File: src/rtl/sw_event_counter_pkg.sv
// sw_event_counter_pkg: shared constants, auto-repeat state type and width helper.
package sw_event_counter_pkg;

    localparam logic DIR_UP    = 1'b0;
    localparam logic DIR_DN    = 1'b1;
    localparam logic MODE_WRAP = 1'b0;
    localparam logic MODE_SAT  = 1'b1;

    typedef enum logic [1:0] {IDLE, WAIT_HOLD, REPEAT} state_t;

    function automatic int clog2(input int v);
        int r;
        r = 0;
        while ((1 << r) < v) r++;
        return r;
    endfunction

endpackage

File: src/rtl/sw_event_counter_key_edge.sv
// key_edge: 2-FF synchroniser, optional debouncer (DEBOUNCE_EN) and rising-edge pulse.
// A key already held when reset releases is ignored until it is seen low once.
module key_edge #(
    parameter int DEB_CYC = 500_000
) (
    input  logic clk,
    input  logic reset,
    input  logic key,
    output logic level,
    output logic pulse
);

    logic       sync1, sync2, prev, armed;
    logic [1:0] warm;

    if (DEB_CYC < 1) begin : g_bad
        $error("key_edge: DEB_CYC must be >= 1");
    end

    always_ff @(posedge clk or posedge reset) begin
        if (reset) begin
            sync1 <= 1'b0;
            sync2 <= 1'b0;
            prev  <= 1'b0;
            armed <= 1'b0;
            warm  <= 2'b00;
        end else begin
            sync1 <= key;
            sync2 <= sync1;
            prev  <= level;
            warm  <= {warm[0], 1'b1};
            armed <= armed | (warm[1] & ~sync2 & ~level);
        end
    end

`ifdef DEBOUNCE_EN
    logic [31:0] cnt;
    logic        deb;

    always_ff @(posedge clk or posedge reset) begin
        if (reset) begin
            deb <= 1'b0;
            cnt <= '0;
        end else if (sync2 == deb) begin
            cnt <= '0;
        end else if (cnt == 32'(DEB_CYC - 1)) begin
            deb <= sync2;
            cnt <= '0;
        end else begin
            cnt <= cnt + 32'd1;
        end
    end

    assign level = deb;
`else
    assign level = sync2;
`endif

    assign pulse = level & ~prev & armed;

endmodule

File: src/rtl/sw_event_counter.sv
// sw_event_counter: switch-loaded up/down event counter with wrap/saturate, sticky
// overflow and held-key auto-repeat. Optional key debouncing via DEBOUNCE_EN.
module sw_event_counter
    import sw_event_counter_pkg::*;
#(
    parameter int WIDTH    = 10,
    parameter int THRESH   = 3,
    parameter int HOLD_CYC = 50_000_000,
    parameter int RPT_CYC  = 5_000_000,
    parameter int DEB_CYC  = 500_000
) (
    input  logic             clk,
    input  logic             reset,
    input  logic [WIDTH-1:0] sw,
    input  logic             key_load,
    input  logic             key_step,
    input  logic             dir,
    input  logic             sat,
    input  logic             auto_en,
    output logic [WIDTH-1:0] rez,
    output logic [WIDTH-1:0] ledr,
    output logic             evt,
    output logic             ovf,
    output logic             at_zero,
    output logic             at_max
);

    localparam int PCW = clog2(WIDTH + 1);

    if (WIDTH < 2 || WIDTH > 32 || THRESH < 0 || THRESH >= WIDTH ||
        HOLD_CYC < 2 || RPT_CYC < 1 || DEB_CYC < 1) begin : g_bad
        $error("sw_event_counter: parameter out of range");
    end

    logic           load_p, step_p, step_lvl, unused_load_lvl;
    logic [PCW-1:0] pc;
    logic           run, tick, edge_hit;
    logic [31:0]    timer;
    state_t         state;

    key_edge #(.DEB_CYC(DEB_CYC)) u_load (
        .clk(clk), .reset(reset), .key(key_load), .level(unused_load_lvl), .pulse(load_p)
    );
    key_edge #(.DEB_CYC(DEB_CYC)) u_step (
        .clk(clk), .reset(reset), .key(key_step), .level(step_lvl), .pulse(step_p)
    );

    always_comb begin
        pc = '0;
        for (int i = 0; i < WIDTH; i++) pc = pc + PCW'(sw[i]);
    end

    assign evt     = pc > PCW'(THRESH);
    assign ledr    = rez;
    assign at_zero = rez == '0;
    assign at_max  = &rez;

    assign run  = step_lvl & auto_en;
    assign tick = (state == IDLE && step_p) ||
                  (state == WAIT_HOLD && run && timer == 32'(HOLD_CYC - 1)) ||
                  (state == REPEAT && run && timer == 32'(RPT_CYC - 1));
    assign edge_hit = (dir == DIR_DN) ? at_zero : at_max;

    always_ff @(posedge clk or posedge reset) begin
        if (reset) begin
            state <= IDLE;
            timer <= '0;
            rez   <= '0;
            ovf   <= 1'b0;
        end else begin
            case (state)
                IDLE: if (step_p) begin
                    timer <= '0;
                    state <= auto_en ? WAIT_HOLD : IDLE;
                end
                WAIT_HOLD: begin
                    state <= !run ? IDLE : tick ? REPEAT : WAIT_HOLD;
                    timer <= tick ? '0 : timer + 32'd1;
                end
                REPEAT: begin
                    state <= run ? REPEAT : IDLE;
                    timer <= tick ? '0 : timer + 32'd1;
                end
                default: state <= IDLE;
            endcase
            // load outranks any step arriving in the same cycle
            if (load_p) begin
                rez <= sw;
                ovf <= 1'b0;
            end else if (tick && evt) begin
                rez <= (edge_hit && sat == MODE_SAT) ? rez : (dir == DIR_DN) ? rez - 1'b1 : rez + 1'b1;
                ovf <= ovf | edge_hit;
            end
        end
    end

endmodule
File: config.mk
export PLATFORM = asap7
export DESIGN_NAME = sw_event_counter
export DESIGN_NICKNAME = d
export VERILOG_FILES = /design/src/rtl/sw_event_counter_pkg.sv /design/src/rtl/sw_event_counter_key_edge.sv /design/src/rtl/sw_event_counter.sv
export SDC_FILE = /design/constraint.sdc
export NUM_CORES = 1
export LEC_CHECK = 0
export BUFFER_PORTS_ARGS = -buffer_cell BUFx2_ASAP7_75t_R
export CAP_MARGIN = 20
export CORE_MARGIN = 1
export CORE_UTILIZATION = 45
export CORNER = BC
export DETAILED_ROUTE_END_ITERATION = 8
export PLACE_DENSITY_LB_ADDON = 0.2
export SLEW_MARGIN = 20
export SYNTH_ARGS = -nofsm -noshare
export SYNTH_HDL_FRONTEND = slang
export SYNTH_SLANG_ARGS = --single-unit
export TNS_END_PERCENT = 20
File: constraint.sdc
# times in ps, capacitances in fF
create_clock -name clk -period 435 [get_ports clk]
set_clock_uncertainty 20 [all_clocks]
set_input_delay 21.75 -clock clk [delete_from_list [all_inputs] [get_ports clk]]
set_output_delay 21.75 -clock clk [all_outputs]
set_load 2 [all_outputs]
File: asap7_excerpts/config.mk
# Excerpt of asap7/config.mk
# The design's config.mk overrides what is set with ?=.
export DONT_USE_CELLS          = *x1p*_ASAP7* *xp*_ASAP7*
export DONT_USE_CELLS          += SDF* ICG*
export IO_PLACER_H             ?= M4
export IO_PLACER_V             ?= M5
export PLACE_DENSITY ?= 0.60
export MIN_ROUTING_LAYER       ?= M2
export MIN_CLK_ROUTING_LAYER   ?= M4
export MAX_ROUTING_LAYER       ?= M7
File: asap7_excerpts/tech.lef
# Excerpt of asap7/lef/asap7_tech_1x_201209.lef
LAYER M2
  TYPE ROUTING ;
  DIRECTION HORIZONTAL ;
  WIDTH 0.018 ;
  PITCH 0.045 0.036 ;
END M2
LAYER M3
  TYPE ROUTING ;
  DIRECTION VERTICAL ;
  PITCH 0.036 ;
  WIDTH 0.018 ;
END M3
LAYER M4
  TYPE ROUTING ;
  DIRECTION HORIZONTAL ;
  PITCH 0.048 ;
  WIDTH 0.024 ;
END M4
LAYER M5
  TYPE ROUTING ;
  DIRECTION VERTICAL ;
  PITCH 0.048 ;
  WIDTH 0.024 ;
END M5
LAYER M6
  TYPE ROUTING ;
  DIRECTION HORIZONTAL ;
  PITCH 0.064 ;
  WIDTH 0.032 ;
END M6
LAYER M7
  TYPE ROUTING ;
  DIRECTION VERTICAL ;
  PITCH 0.064 ;
  WIDTH 0.032 ;
  TYPE ROUTING ;
  DIRECTION VERTICAL ;
END M7
# Excerpt of asap7/lef/asap7sc7p5t_28_R_1x_220121a.lef
SITE asap7sc7p5t
  CLASS CORE ;
  SIZE 0.054 BY 0.270 ;
END asap7sc7p5t
File: asap7_excerpts/setRC.tcl
# Excerpt of asap7/setRC.tcl
# kohm/um and fF/um, for estimates until the routed wires are extracted.
set_layer_rc -layer M2 -resistance 4.62311E-02 -capacitance 1.84542E-01
set_layer_rc -layer M3 -resistance 3.63251E-02 -capacitance 1.53955E-01
set_layer_rc -layer M4 -resistance 2.03083E-02 -capacitance 1.89434E-01
set_layer_rc -layer M5 -resistance 1.93005E-02 -capacitance 1.71593E-01
set_layer_rc -layer M6 -resistance 1.18619E-02 -capacitance 1.76146E-01
set_layer_rc -layer M7 -resistance 1.25311E-02 -capacitance 1.47030E-01
set_wire_rc -signal -resistance 3.23151E-02 -capacitance 1.73323E-01
set_wire_rc -clock -resistance 5.13971E-02 -capacitance 1.44549E-01
File: asap7_excerpts/cells.lib
/* Excerpt of the cell library that the flow read, with its values unchanged. Cells: for some kinds
   of gate, the type with the most instances after synthesis. It also covers part of the worst setup
   path after synthesis. Delay tables are given for some arcs of that path, cut to the rows and
   columns near its slews and loads. All files have the units and conditions of the first. Other
   cells, attributes and tables are omitted. */
/* asap7/lib/NLDM/asap7sc7p5t_INVBUF_RVT_FF_nldm_220122.lib.gz */
library (asap7sc7p5t_INVBUF_RVT_FF_nldm_211120) {
  delay_model : table_lookup;
  capacitive_load_unit (1,ff);
  leakage_power_unit : "1pW";
  time_unit : "1ps";
  voltage_unit : "1V";
  nom_temperature : 0;
  nom_voltage : 0.77;
  operating_conditions (PVT_0P77V_0C) {
    process : 1;
    temperature : 0;
    voltage : 0.77;
  }
  lu_table_template (delay_template_7x7_x1) {
    variable_1 : input_net_transition;
    variable_2 : total_output_net_capacitance;
  }
  cell (BUFx2_ASAP7_75t_R) {
    area : 0.0729;
    leakage_power () {
      value : 86.9786;
    }
    pin (Y) {
      direction : output;
      function : "A";
    }
    pin (A) {
      direction : input;
      capacitance : 0.577042;
    }
  }
  cell (INVx1_ASAP7_75t_R) {
    area : 0.04374;
    leakage_power () {
      value : 32.6162;
    }
    pin (Y) {
      direction : output;
      function : "!A";
      timing () {
        related_pin : "A";
        timing_sense : negative_unate;
        timing_type : combinational;
        cell_rise (delay_template_7x7_x1) {
          index_1 ("5, 10, 20, 40");
          index_2 ("1.44, 2.88, 5.76, 11.52");
          values ( \
            "7.10554, 10.9386, 18.4988, 33.611", \
            "8.77241, 12.5882, 20.1878, 35.2695", \
            "11.5546, 16.0743, 23.6779, 38.7117", \
            "15.3862, 21.4407, 30.6086, 45.8807" \
          );
        }
      }
    }
    pin (A) {
      direction : input;
      capacitance : 0.683716;
    }
  }
}
/* asap7/lib/NLDM/asap7sc7p5t_SIMPLE_RVT_FF_nldm_211120.lib.gz */
library (asap7sc7p5t_SIMPLE_RVT_FF_nldm_250407) {
  lu_table_template (delay_template_7x7) {
    variable_1 : input_net_transition;
    variable_2 : total_output_net_capacitance;
  }
  cell (AND2x2_ASAP7_75t_R) {
    area : 0.08748;
    pin (Y) {
      direction : output;
      function : "(A * B)";
      timing () {
        related_pin : "B";
        timing_sense : positive_unate;
        timing_type : combinational;
        cell_rise (delay_template_7x7) {
          index_1 ("20, 40");
          index_2 ("1.44, 2.88");
          values ( \
            "18.674, 21.1732", \
            "22.2, 24.7497" \
          );
        }
      }
    }
    pin (A) {
      direction : input;
      capacitance : 0.565527;
    }
    pin (B) {
      direction : input;
      capacitance : 0.577011;
    }
  }
  cell (AND3x1_ASAP7_75t_R) {
    area : 0.08748;
    cell_leakage_power : 64.4823;
    leakage_power () {
      value : 64.4823;
    }
    pin (Y) {
      direction : output;
      function : "(A * B * C)";
    }
    pin (A) {
      direction : input;
      capacitance : 0.653322;
    }
    pin (B) {
      direction : input;
      capacitance : 0.612447;
    }
    pin (C) {
      direction : input;
      capacitance : 0.645417;
    }
  }
  cell (FAx1_ASAP7_75t_R) {
    area : 0.20412;
    pin (CON) {
      direction : output;
      function : "(!A * !B) + (!A * !CI) + (!B * !CI)";
    }
    pin (SN) {
      direction : output;
      function : "(A * B * !CI) + (A * !B * CI) + (!A * B * CI) + (!A * !B * !CI)";
      timing () {
        related_pin : "A";
        timing_sense : non_unate;
        timing_type : combinational;
        cell_fall (delay_template_7x7) {
          index_1 ("10, 20, 40");
          index_2 ("0.72, 1.44");
          values ( \
            "28.2328, 37.3191", \
            "30.541, 39.719", \
            "34.4299, 43.9708" \
          );
        }
      }
    }
    pin (A) {
      direction : input;
      capacitance : 2.04328;
    }
    pin (B) {
      direction : input;
      capacitance : 2.24198;
    }
    pin (CI) {
      direction : input;
      capacitance : 1.65129;
    }
  }
  cell (NOR2x1_ASAP7_75t_R) {
    area : 0.08748;
    pin (Y) {
      direction : output;
      function : "(!A * !B)";
      timing () {
        related_pin : "B";
        timing_sense : negative_unate;
        timing_type : combinational;
        cell_fall (delay_template_7x7) {
          index_1 ("5, 10, 20");
          index_2 ("1.44, 2.88");
          values ( \
            "7.58798, 11.061", \
            "9.07232, 12.5792", \
            "11.4265, 15.6103" \
          );
        }
      }
    }
    pin (A) {
      direction : input;
      capacitance : 1.08944;
    }
    pin (B) {
      direction : input;
      capacitance : 1.10419;
    }
  }
}
/* asap7/lib/NLDM/asap7sc7p5t_SEQ_RVT_FF_nldm_220123.lib */
library (asap7sc7p5t_SEQ_RVT_FF_nldm_220123) {
  cell (DFFASRHQNx1_ASAP7_75t_R) {
    area : 0.37908;
    leakage_power () {
      value : 190.671;
    }
    pin (QN) {
      direction : output;
      function : "IQN";
    }
    pin (CLK) {
      direction : input;
      capacitance : 0.503152;
    }
    pin (D) {
      direction : input;
      capacitance : 0.623429;
    }
    pin (RESETN) {
      direction : input;
      capacitance : 0.802909;
    }
    pin (SETN) {
      direction : input;
      capacitance : 1.16446;
    }
    ff (IQN,IQNN) {
      clear : "!SETN";
      clocked_on : "CLK";
      next_state : "!D";
      preset : "!RESETN";
    }
  }
}
Word level (Yosys, flattened, before mapping)
Cells that the tools add are included.
Word-level totals
  flip-flop bits (word level): 57
  bits of input ports: 17
Operators by class
  add/sub/neg operators: 12
  magnitude comparators: 1
  eq/ne operators: 6
  multiplexer cells: 16
  bitwise logic cells: 16
  reductions and logical operators: 17
Operators with widths (number)
  $mux W32: 2
  $pmux W32 S2: 1
  $mux W10: 4
  $add A32 B1 Y32 const B: 1
  $eq A32 B23 Y1 const B: 1
  $eq A32 B26 Y1 const B: 1
  $add A4 B1 Y4: 6
  $add A10 B1 Y10 const B: 1
  $logic_not A10 Y1: 1
  $reduce_and A10 Y1: 1
  $sub A10 B1 Y10 const B: 1
  $and A1 B1 Y1: 9
  $mux W2: 4
  $logic_and A1 B1 Y1: 7
  $pmux W2 S3: 1
  $add A3 B1 Y4: 1
  $gt A4 B2 Y1 const B: 1
  $mux W1: 4
  $ne A2 B2 Y1 const B: 2
  $not A1 Y1: 4
  $reduce_and A2 Y1: 2
  $reduce_bool A2 Y1: 2
  $add A2 B1 Y3: 1
  $or A1 B1 Y1: 3
  6 further kinds: 7

Depth between registers and ports, before layout
  depth after elaboration: 13
  depth in mapped cells: 13
  mapped depth without buffers: 13

Cells and area by module
Synthesis repeated with hierarchy kept, for this count alone.
Second synthesis, totals
  cell total of the unflattened synthesis: 376
  area, all modules: 52.430 um2
Modules (own cells, without submodules)
  sw_event_counter: instances 1, cells an instance 348, area an instance 46.627 um2
  key_edge: instances 2, cells an instance 14, area an instance 2.901 um2

Worst setup path before layout
Ideal clock, no wire load.
  path kind: input-to-reg
  start point: input sw[5]
  end point: register rez[0], in the netlist ledr[0]
  setup time: 14.9 ps
  arrival time: 283.2 ps
  data required time: 400.1 ps
  slack: 116.9 ps
  stages on the path: 13
  path buffers: 0
  cells stage by stage: INVx1 -> FAx1 -> INVx1 -> FAx1 -> INVx1 -> FAx1 -> AND2x2 -> MAJx2 -> NOR2x1 -> AO21x1 -> AND2x4 -> AOI21x1 -> OA222x2
On the way
  cells in the longest elaborated chain, start to end: 9
Ends and longest elaborated chain
  start, declared: RTL line sw_event_counter.sv:14  | input logic [WIDTH-1:0] sw,
  $add A4 B1 Y4 (5 in a row): RTL line sw_event_counter.sv:50  | for (int i = 0; i < WIDTH; i++) pc = pc + PCW'(sw[i]);
  $gt A4 B2 Y1: RTL line sw_event_counter.sv:53  | assign evt = pc > PCW'(THRESH);
  $logic_and A1 B1 Y1: RTL line sw_event_counter.sv:90  | end else if (tick && evt) begin
  $reduce_bool A2 Y1 (no line)
  $reduce_and A2 Y1 (no line)
  end signal, assigned: RTL line sw_event_counter.sv:88  | rez <= sw;
  end signal, assigned: RTL line sw_event_counter.sv:91  | rez <= (edge_hit && sat == MODE_SAT) ? rez : (dir == DIR_DN) ? rez - 1'b1 : rez + 1'b1;
  end, declared: RTL line sw_event_counter.sv:20  | output logic [WIDTH-1:0] rez,
Every way passes these cells.
A chain may end at the register's enable or synchronous reset.

Final worst setup path
  start point: register timer[0]
  end point: register timer[28]
On the way
  cells in the longest elaborated chain, start to end: 6
  elaborated cells on any way between the ends: 9
  classes of those cells: add/sub (1); eq/ne (2); mux (2); reduce/logical (4)
Ends and longest elaborated chain
  start, declared: RTL line sw_event_counter.sv:38  | logic [31:0] timer;
  start signal, assigned: RTL line sw_event_counter.sv:78  | timer <= tick ? '0 : timer + 32'd1;
  start signal, assigned: RTL line sw_event_counter.sv:82  | timer <= tick ? '0 : timer + 32'd1;
  parallel branches: the longest is 4 deep, another holds $add A32 B1 Y32
  $mux W32 (*): RTL line sw_event_counter.sv:78, sw_event_counter.sv:82
  $pmux W32 S2 (*): RTL line sw_event_counter.sv:71  | case (state)
Mark *: on every way between the ends.

Cells and area after synthesis, for the excerpt's cell types
Instances and area
  DFFASRHQNx1: number 55, area 20.849 um2
  INVx1: number 46, area 2.012 um2
  AND3x1: number 28, area 2.449 um2
  BUFx2: number 24, area 1.750 um2
  AND2x2: number 16, area 1.400 um2
  NOR2x1: number 8, area 0.700 um2
  FAx1: number 6, area 1.225 um2
  types not in the excerpt (27): number 173, area 20.660 um2
  total: number 356, area 51.045 um2

Worst setup path after synthesis, arc by arc
Ideal clock, no wire load.
Launch
  path kind: input-to-reg
  input arrival: 21.8 ps
Arcs
  INVx1: arc A -> Y, edge in and out fall -> rise, input transition 0.0 ps, output load 3.12 fF, cell delay 9.9 ps
  FAx1: arc A -> SN, edge in and out rise -> fall, input transition 19.6 ps, output load 0.68 fF, cell delay 30.0 ps
  INVx1: arc A -> Y, edge in and out fall -> rise, input transition 20.7 ps, output load 2.24 fF, cell delay 14.2 ps
  FAx1: arc B -> SN, edge in and out rise -> fall, input transition 18.2 ps, output load 0.68 fF, cell delay 29.3 ps
  INVx1: arc A -> Y, edge in and out fall -> rise, input transition 25.1 ps, output load 1.65 fF, cell delay 13.3 ps
  FAx1: arc CI -> SN, edge in and out rise -> rise, input transition 16.2 ps, output load 0.58 fF, cell delay 26.5 ps
  AND2x2: arc B -> Y, edge in and out rise -> rise, input transition 23.8 ps, output load 1.07 fF, cell delay 18.7 ps
  MAJx2: arc C -> Y, edge in and out rise -> rise, input transition 7.8 ps, output load 1.10 fF, cell delay 17.2 ps
  NOR2x1: arc B -> Y, edge in and out rise -> fall, input transition 8.6 ps, output load 1.93 fF, cell delay 9.9 ps
  AO21x1: arc B -> Y, edge in and out fall -> fall, input transition 19.1 ps, output load 1.09 fF, cell delay 19.1 ps
  AND2x4: arc B -> Y, edge in and out fall -> fall, input transition 9.1 ps, output load 9.68 fF, cell delay 19.6 ps
  AOI21x1: arc B -> Y, edge in and out fall -> rise, input transition 15.4 ps, output load 6.45 fF, cell delay 25.6 ps
  OA222x2: arc C1 -> Y, edge in and out rise -> rise, input transition 43.7 ps, output load 0.62 fF, cell delay 28.3 ps
End of the path
  arrival time: 283.2 ps
  data required time: 400.1 ps
  slack: 116.9 ps

==> summary.txt <==
Power
  – PwrDens: 10,500 nW/µm²
  – Maximum vdd drop: slightly above 5 mV
  – Clock power share: 15.8%
  – LEAKAGE: 0.0286 µW
  – Gate power share: about half
  – Switching portion of total power: roughly two fifths
  – P_int: 378 µW
  – Reg power frac: 34.3%
  – Net switching power figure: 244 µW

Detailed routing
  – Initial DRT Pass Iterations: 4
  – Wirelength per Cell: 1.73 µm
  – Iter 0 DRT Violations: 66
  – Post-route ant nets: 0
  – DRC: 0
  – Avg Vias per Cell: 6.54
  – Drt total wl: between 900 and 1000 µm
  – Via count: 3,479

Clock tree
  – Clock Latency Late Sink: 45 ps
  – Root Driver: BUFx2
  – H-tree depth: 2
  – CTS max path bufs: 2
  – Post-CTS setup buffer count: 0
  – Clock-pin slew on the worst setup and hold paths: 37 ps
  – Resized cells post-CTS: 0
  – CTS tree: done
  – Clock sinks: 55
  – TritonCTS buffer count: 5

Cells and area
  – Share of layout cells above drive strength 1: 34.1%
  – # fillers: 602
  – Footprint of the multi-input gates: between 20 and 30 µm²
  – Reg area: between 20 and 25 µm²
  – Post-layout net count: 476
  – Ant diodes: 0
  – Area growth from synthesis to layout: 15.5%

Synthesis
  – Synth area leader: DFFASRHQNx1
  – Synth warn: 1
  – Post-synthesis instance total: 356
  – Largest family of logic cells by synthesized area: simple AND/OR/NAND/NOR gates
  – Post-synth top area share: between 40 and 50%
  – Adder-Cell Fraction of Synth Area: 2.66%
  – Count of different cell masters after synthesis: 34
  – Area contributors post-synth: DFFASRHQNx1 41%, XNOR2x2 5.0%, AND3x1 4.8%, AO211x2 4.1%, OA21x2 4.0%
  – Syn avg cell area: 0.143 µm²
  – Post-synthesis sequential area ratio: 40.8%
  – Compound-Gate Fraction of Synth Area: 16.0%
  – Post-synthesis simple-gate area fraction: 23.8%
  – XOR/XNOR Fraction of Synth Area: 8.80%
  – Synthesized area: roughly 51 µm²
  – Yosys reg bits: 55

Setup path
  – FF-to-FF path depth: 7
  – CP Data Arrival Time: between 300 and 400 ps
  – Slowest-stage cell, CP: DFFASRHQNx1
  – Worst reg2reg setup slack: 108 ps
  – Largest stage delay, worst path: 60 ps
  – Crit path launch type: flip-flop
  – Most Frequent Cell on Critical Path: OR4x1
  – CP bufs+invs: 0
  – CP cell instances: OR4x1 > OR3x1 > OR4x1 > OR3x1 > OR4x1 > XOR2x2 > AND2x2
  – Worst reg2reg endpoint: timer[28]$_DFFE_PP0P_
  – Reg2Reg Launch Point: timer[0]$_DFFE_PP0P_
  – Critical path's top delay family: simple AND/OR/NAND/NOR gates
  – CP endpoint kind: flip-flop
  – CP required: 447 ps
  – Worst-path maximum fanout: 10
  – Worst setup path class: reg2reg

STA
  – Final setup TNS: 0 ps
  – Hold_ws: roughly 0.88 ps
  – Fin. max-slew vios: 0
  – Final setup fails: 0
  – Slew HR: around 37%
  – Unrepaired setup endpoints after global routing: no
  – Max frequency: roughly 3.1 GHz
  – Hold Fails Final Rpt: 0
  – Worst Max-Slew Pin Slew: between 200 and 250 ps
  – Min Clock Period, post-route: 327 ps
  – Final Cycle Share: 75.2%

Floorplan
  – Die Y: 12.7 µm
  – Die W: 12.7 µm
  – Core box area: 111 µm²
  – Ports: 41
  – Initial core utilization: 45.8%
  – Overall die area: 160 µm²
  – FP Rows: 39

Global route
  – Largest net degree at the start of global routing: 34
  – Vias in the first global route: ~3,300
  – GR Overflow Total: 0
  – First-pass GRT wire length: 1530 µm
  – Total track usage: between 7 and 8%

Place
  – Buffers added on ports: 40
  – Final HPWL DP: around 700 µm
  – GP Congestion: 0.543

Worst hold path
  – Hold WC Path Type: in2async

Flow run
  – Max cap viols: 0

Outcome
  – Status: completed
-- metal layers --
| layer | routed length [µm] | GRT usage, % |
|---|---|---|
| M3 | 473 | 15.0 |
| M4 | 62 | 1.52 |
| M5 | 25 | 1.60 |
| M6 | 0 | 0 |
| M7 | 0 | 0 |
| M2 | 359 | 16.6 |
-- registers in the layout, indices dropped and copies added, names as in the netlist --
name,cells
timer,32
ledr,10
u_step.armed,1
u_load.prev,1
u_load.warm,1
u_load.armed,1
u_step.level,1
u_load.sync1,1
u_load.level,1
u_step.warm,1
u_step.prev,1
ovf,1
state,2
u_step.sync1,1
-- cell type report --
class / instances / area share (%)
Tie cell: 56 / 4.15
Tap cell: 78 / 3.86
Clock buffer: 7 / 1.14
Sequential cell: 55 / 35.4
Clock inverter: 1 / 0.148
Multi-Input combinational cell: 228 / 44.4
Inverter: 46 / 3.41
Timing Repair Buffer: 61 / 7.59
-- worst register-to-register path, stage by stage, from the launching register on --
cell         delay [ps]
DFFASRHQNx1          60
OR4x1                31
OR3x1                27
OR4x1                48
OR3x1                52
OR4x1                38
XOR2x2               26
AND2x2               14
-- cell usage after synthesis --
master,instances
AND2x2,16
AND2x4,1
AND3x1,28
AND4x1,13
AND5x1,5
AO211x2,9
AO21x1,11
AO221x1,1
AO32x1,1
AOI21x1,2
BUFx2,24
BUFx3,1
BUFx6f,1
DFFASRHQNx1,55
FAx1,6
INVx1,46
MAJx2,1
NAND2x1,15
NOR2x1,8
NOR3x1,2
OA211x2,2
OA21x2,20
OA222x2,1
OA22x2,2
OA31x2,1
OAI21x1,13
OAI22x1,1
OR2x2,5
OR3x1,19
OR4x1,13
OR5x1,4
TIEHIx1,1
XNOR2x2,16
XOR2x2,12
-- layout by cell type, fill, tap and decap left out, drive strengths merged --
master / n
AO221: 1
XNOR2: 16
XOR2: 12
TIEHI: 56
AO211: 9
OA31: 1
AND2: 17
NOR2: 8
OR4: 13
NOR3: 2
OR2: 5
OA21: 20
FA: 6
OA222: 1
AND4: 13
NAND2: 15
AO21: 11
AO32: 1
AND3: 28
OR5: 4
AOI21: 2
OR3: 19
OA211: 2
INV: 47
MAJ: 1
BUF: 68
OAI21: 13
AND5: 5
OAI22: 1
OA22: 2
DFFASRHQN: 55
-- stage by stage --
step                      power [µW]  cell area (µm²)  utilization [%]  instances  setup slack (ps)
after floorplan                  483             53.5                -        411               117
after global placement           523             56.8             51.0        505              93.7
after detailed placement         523             56.8             51.0        505              88.5
after CTS                        624             59.0             52.9        532               110
after global routing             645             59.0             52.9        532               102
final                            622             59.0             52.9        532               108
-- logic make-up after synthesis --
logic type / after synthesis
xor gates and xnor gates: 28
other: 1
adders and majority gates: 7
buffers and inverters: 72
DFF: 55
AOI/OAI and AO/OA: 64
and+or+nand+nor: 129
-- how the worst max path moves through the flow --
stage,from,end,slack (ps),cells after the start
after floorplan,sw[5],ledr[0]$_DFFE_PP0P_,117,13
after global placement,sw[5],ledr[0]$_DFFE_PP0P_,94,14
after detailed placement,sw[5],ledr[0]$_DFFE_PP0P_,88,14
after CTS,timer[0]$_DFFE_PP0P_,timer[28]$_DFFE_PP0P_,110,7
after global routing,timer[18]$_DFFE_PP0P_,ledr[0]$_DFFE_PP0P_,102,9
final,timer[0]$_DFFE_PP0P_,timer[28]$_DFFE_PP0P_,108,7
-- power groups by stage --
stage | registers, µW | logic, µW | clock network (µW)
6_report | 213 | 311 | 98.0
5_1_grt | 215 | 326 | 103
4_1_cts | 212 | 312 | 98.9
3_5_place_dp | 216 | 307 | 0
3_3_place_gp | 217 | 306 | 0
2_1_floorplan | 193 | 289 | 0
-- timing repair --
action,CTS,global route
hold buffers,19,0
endpoints found under the setup margin,0,0
hold endpoints to repair,8,0
(Power assumes the default switching activity.)
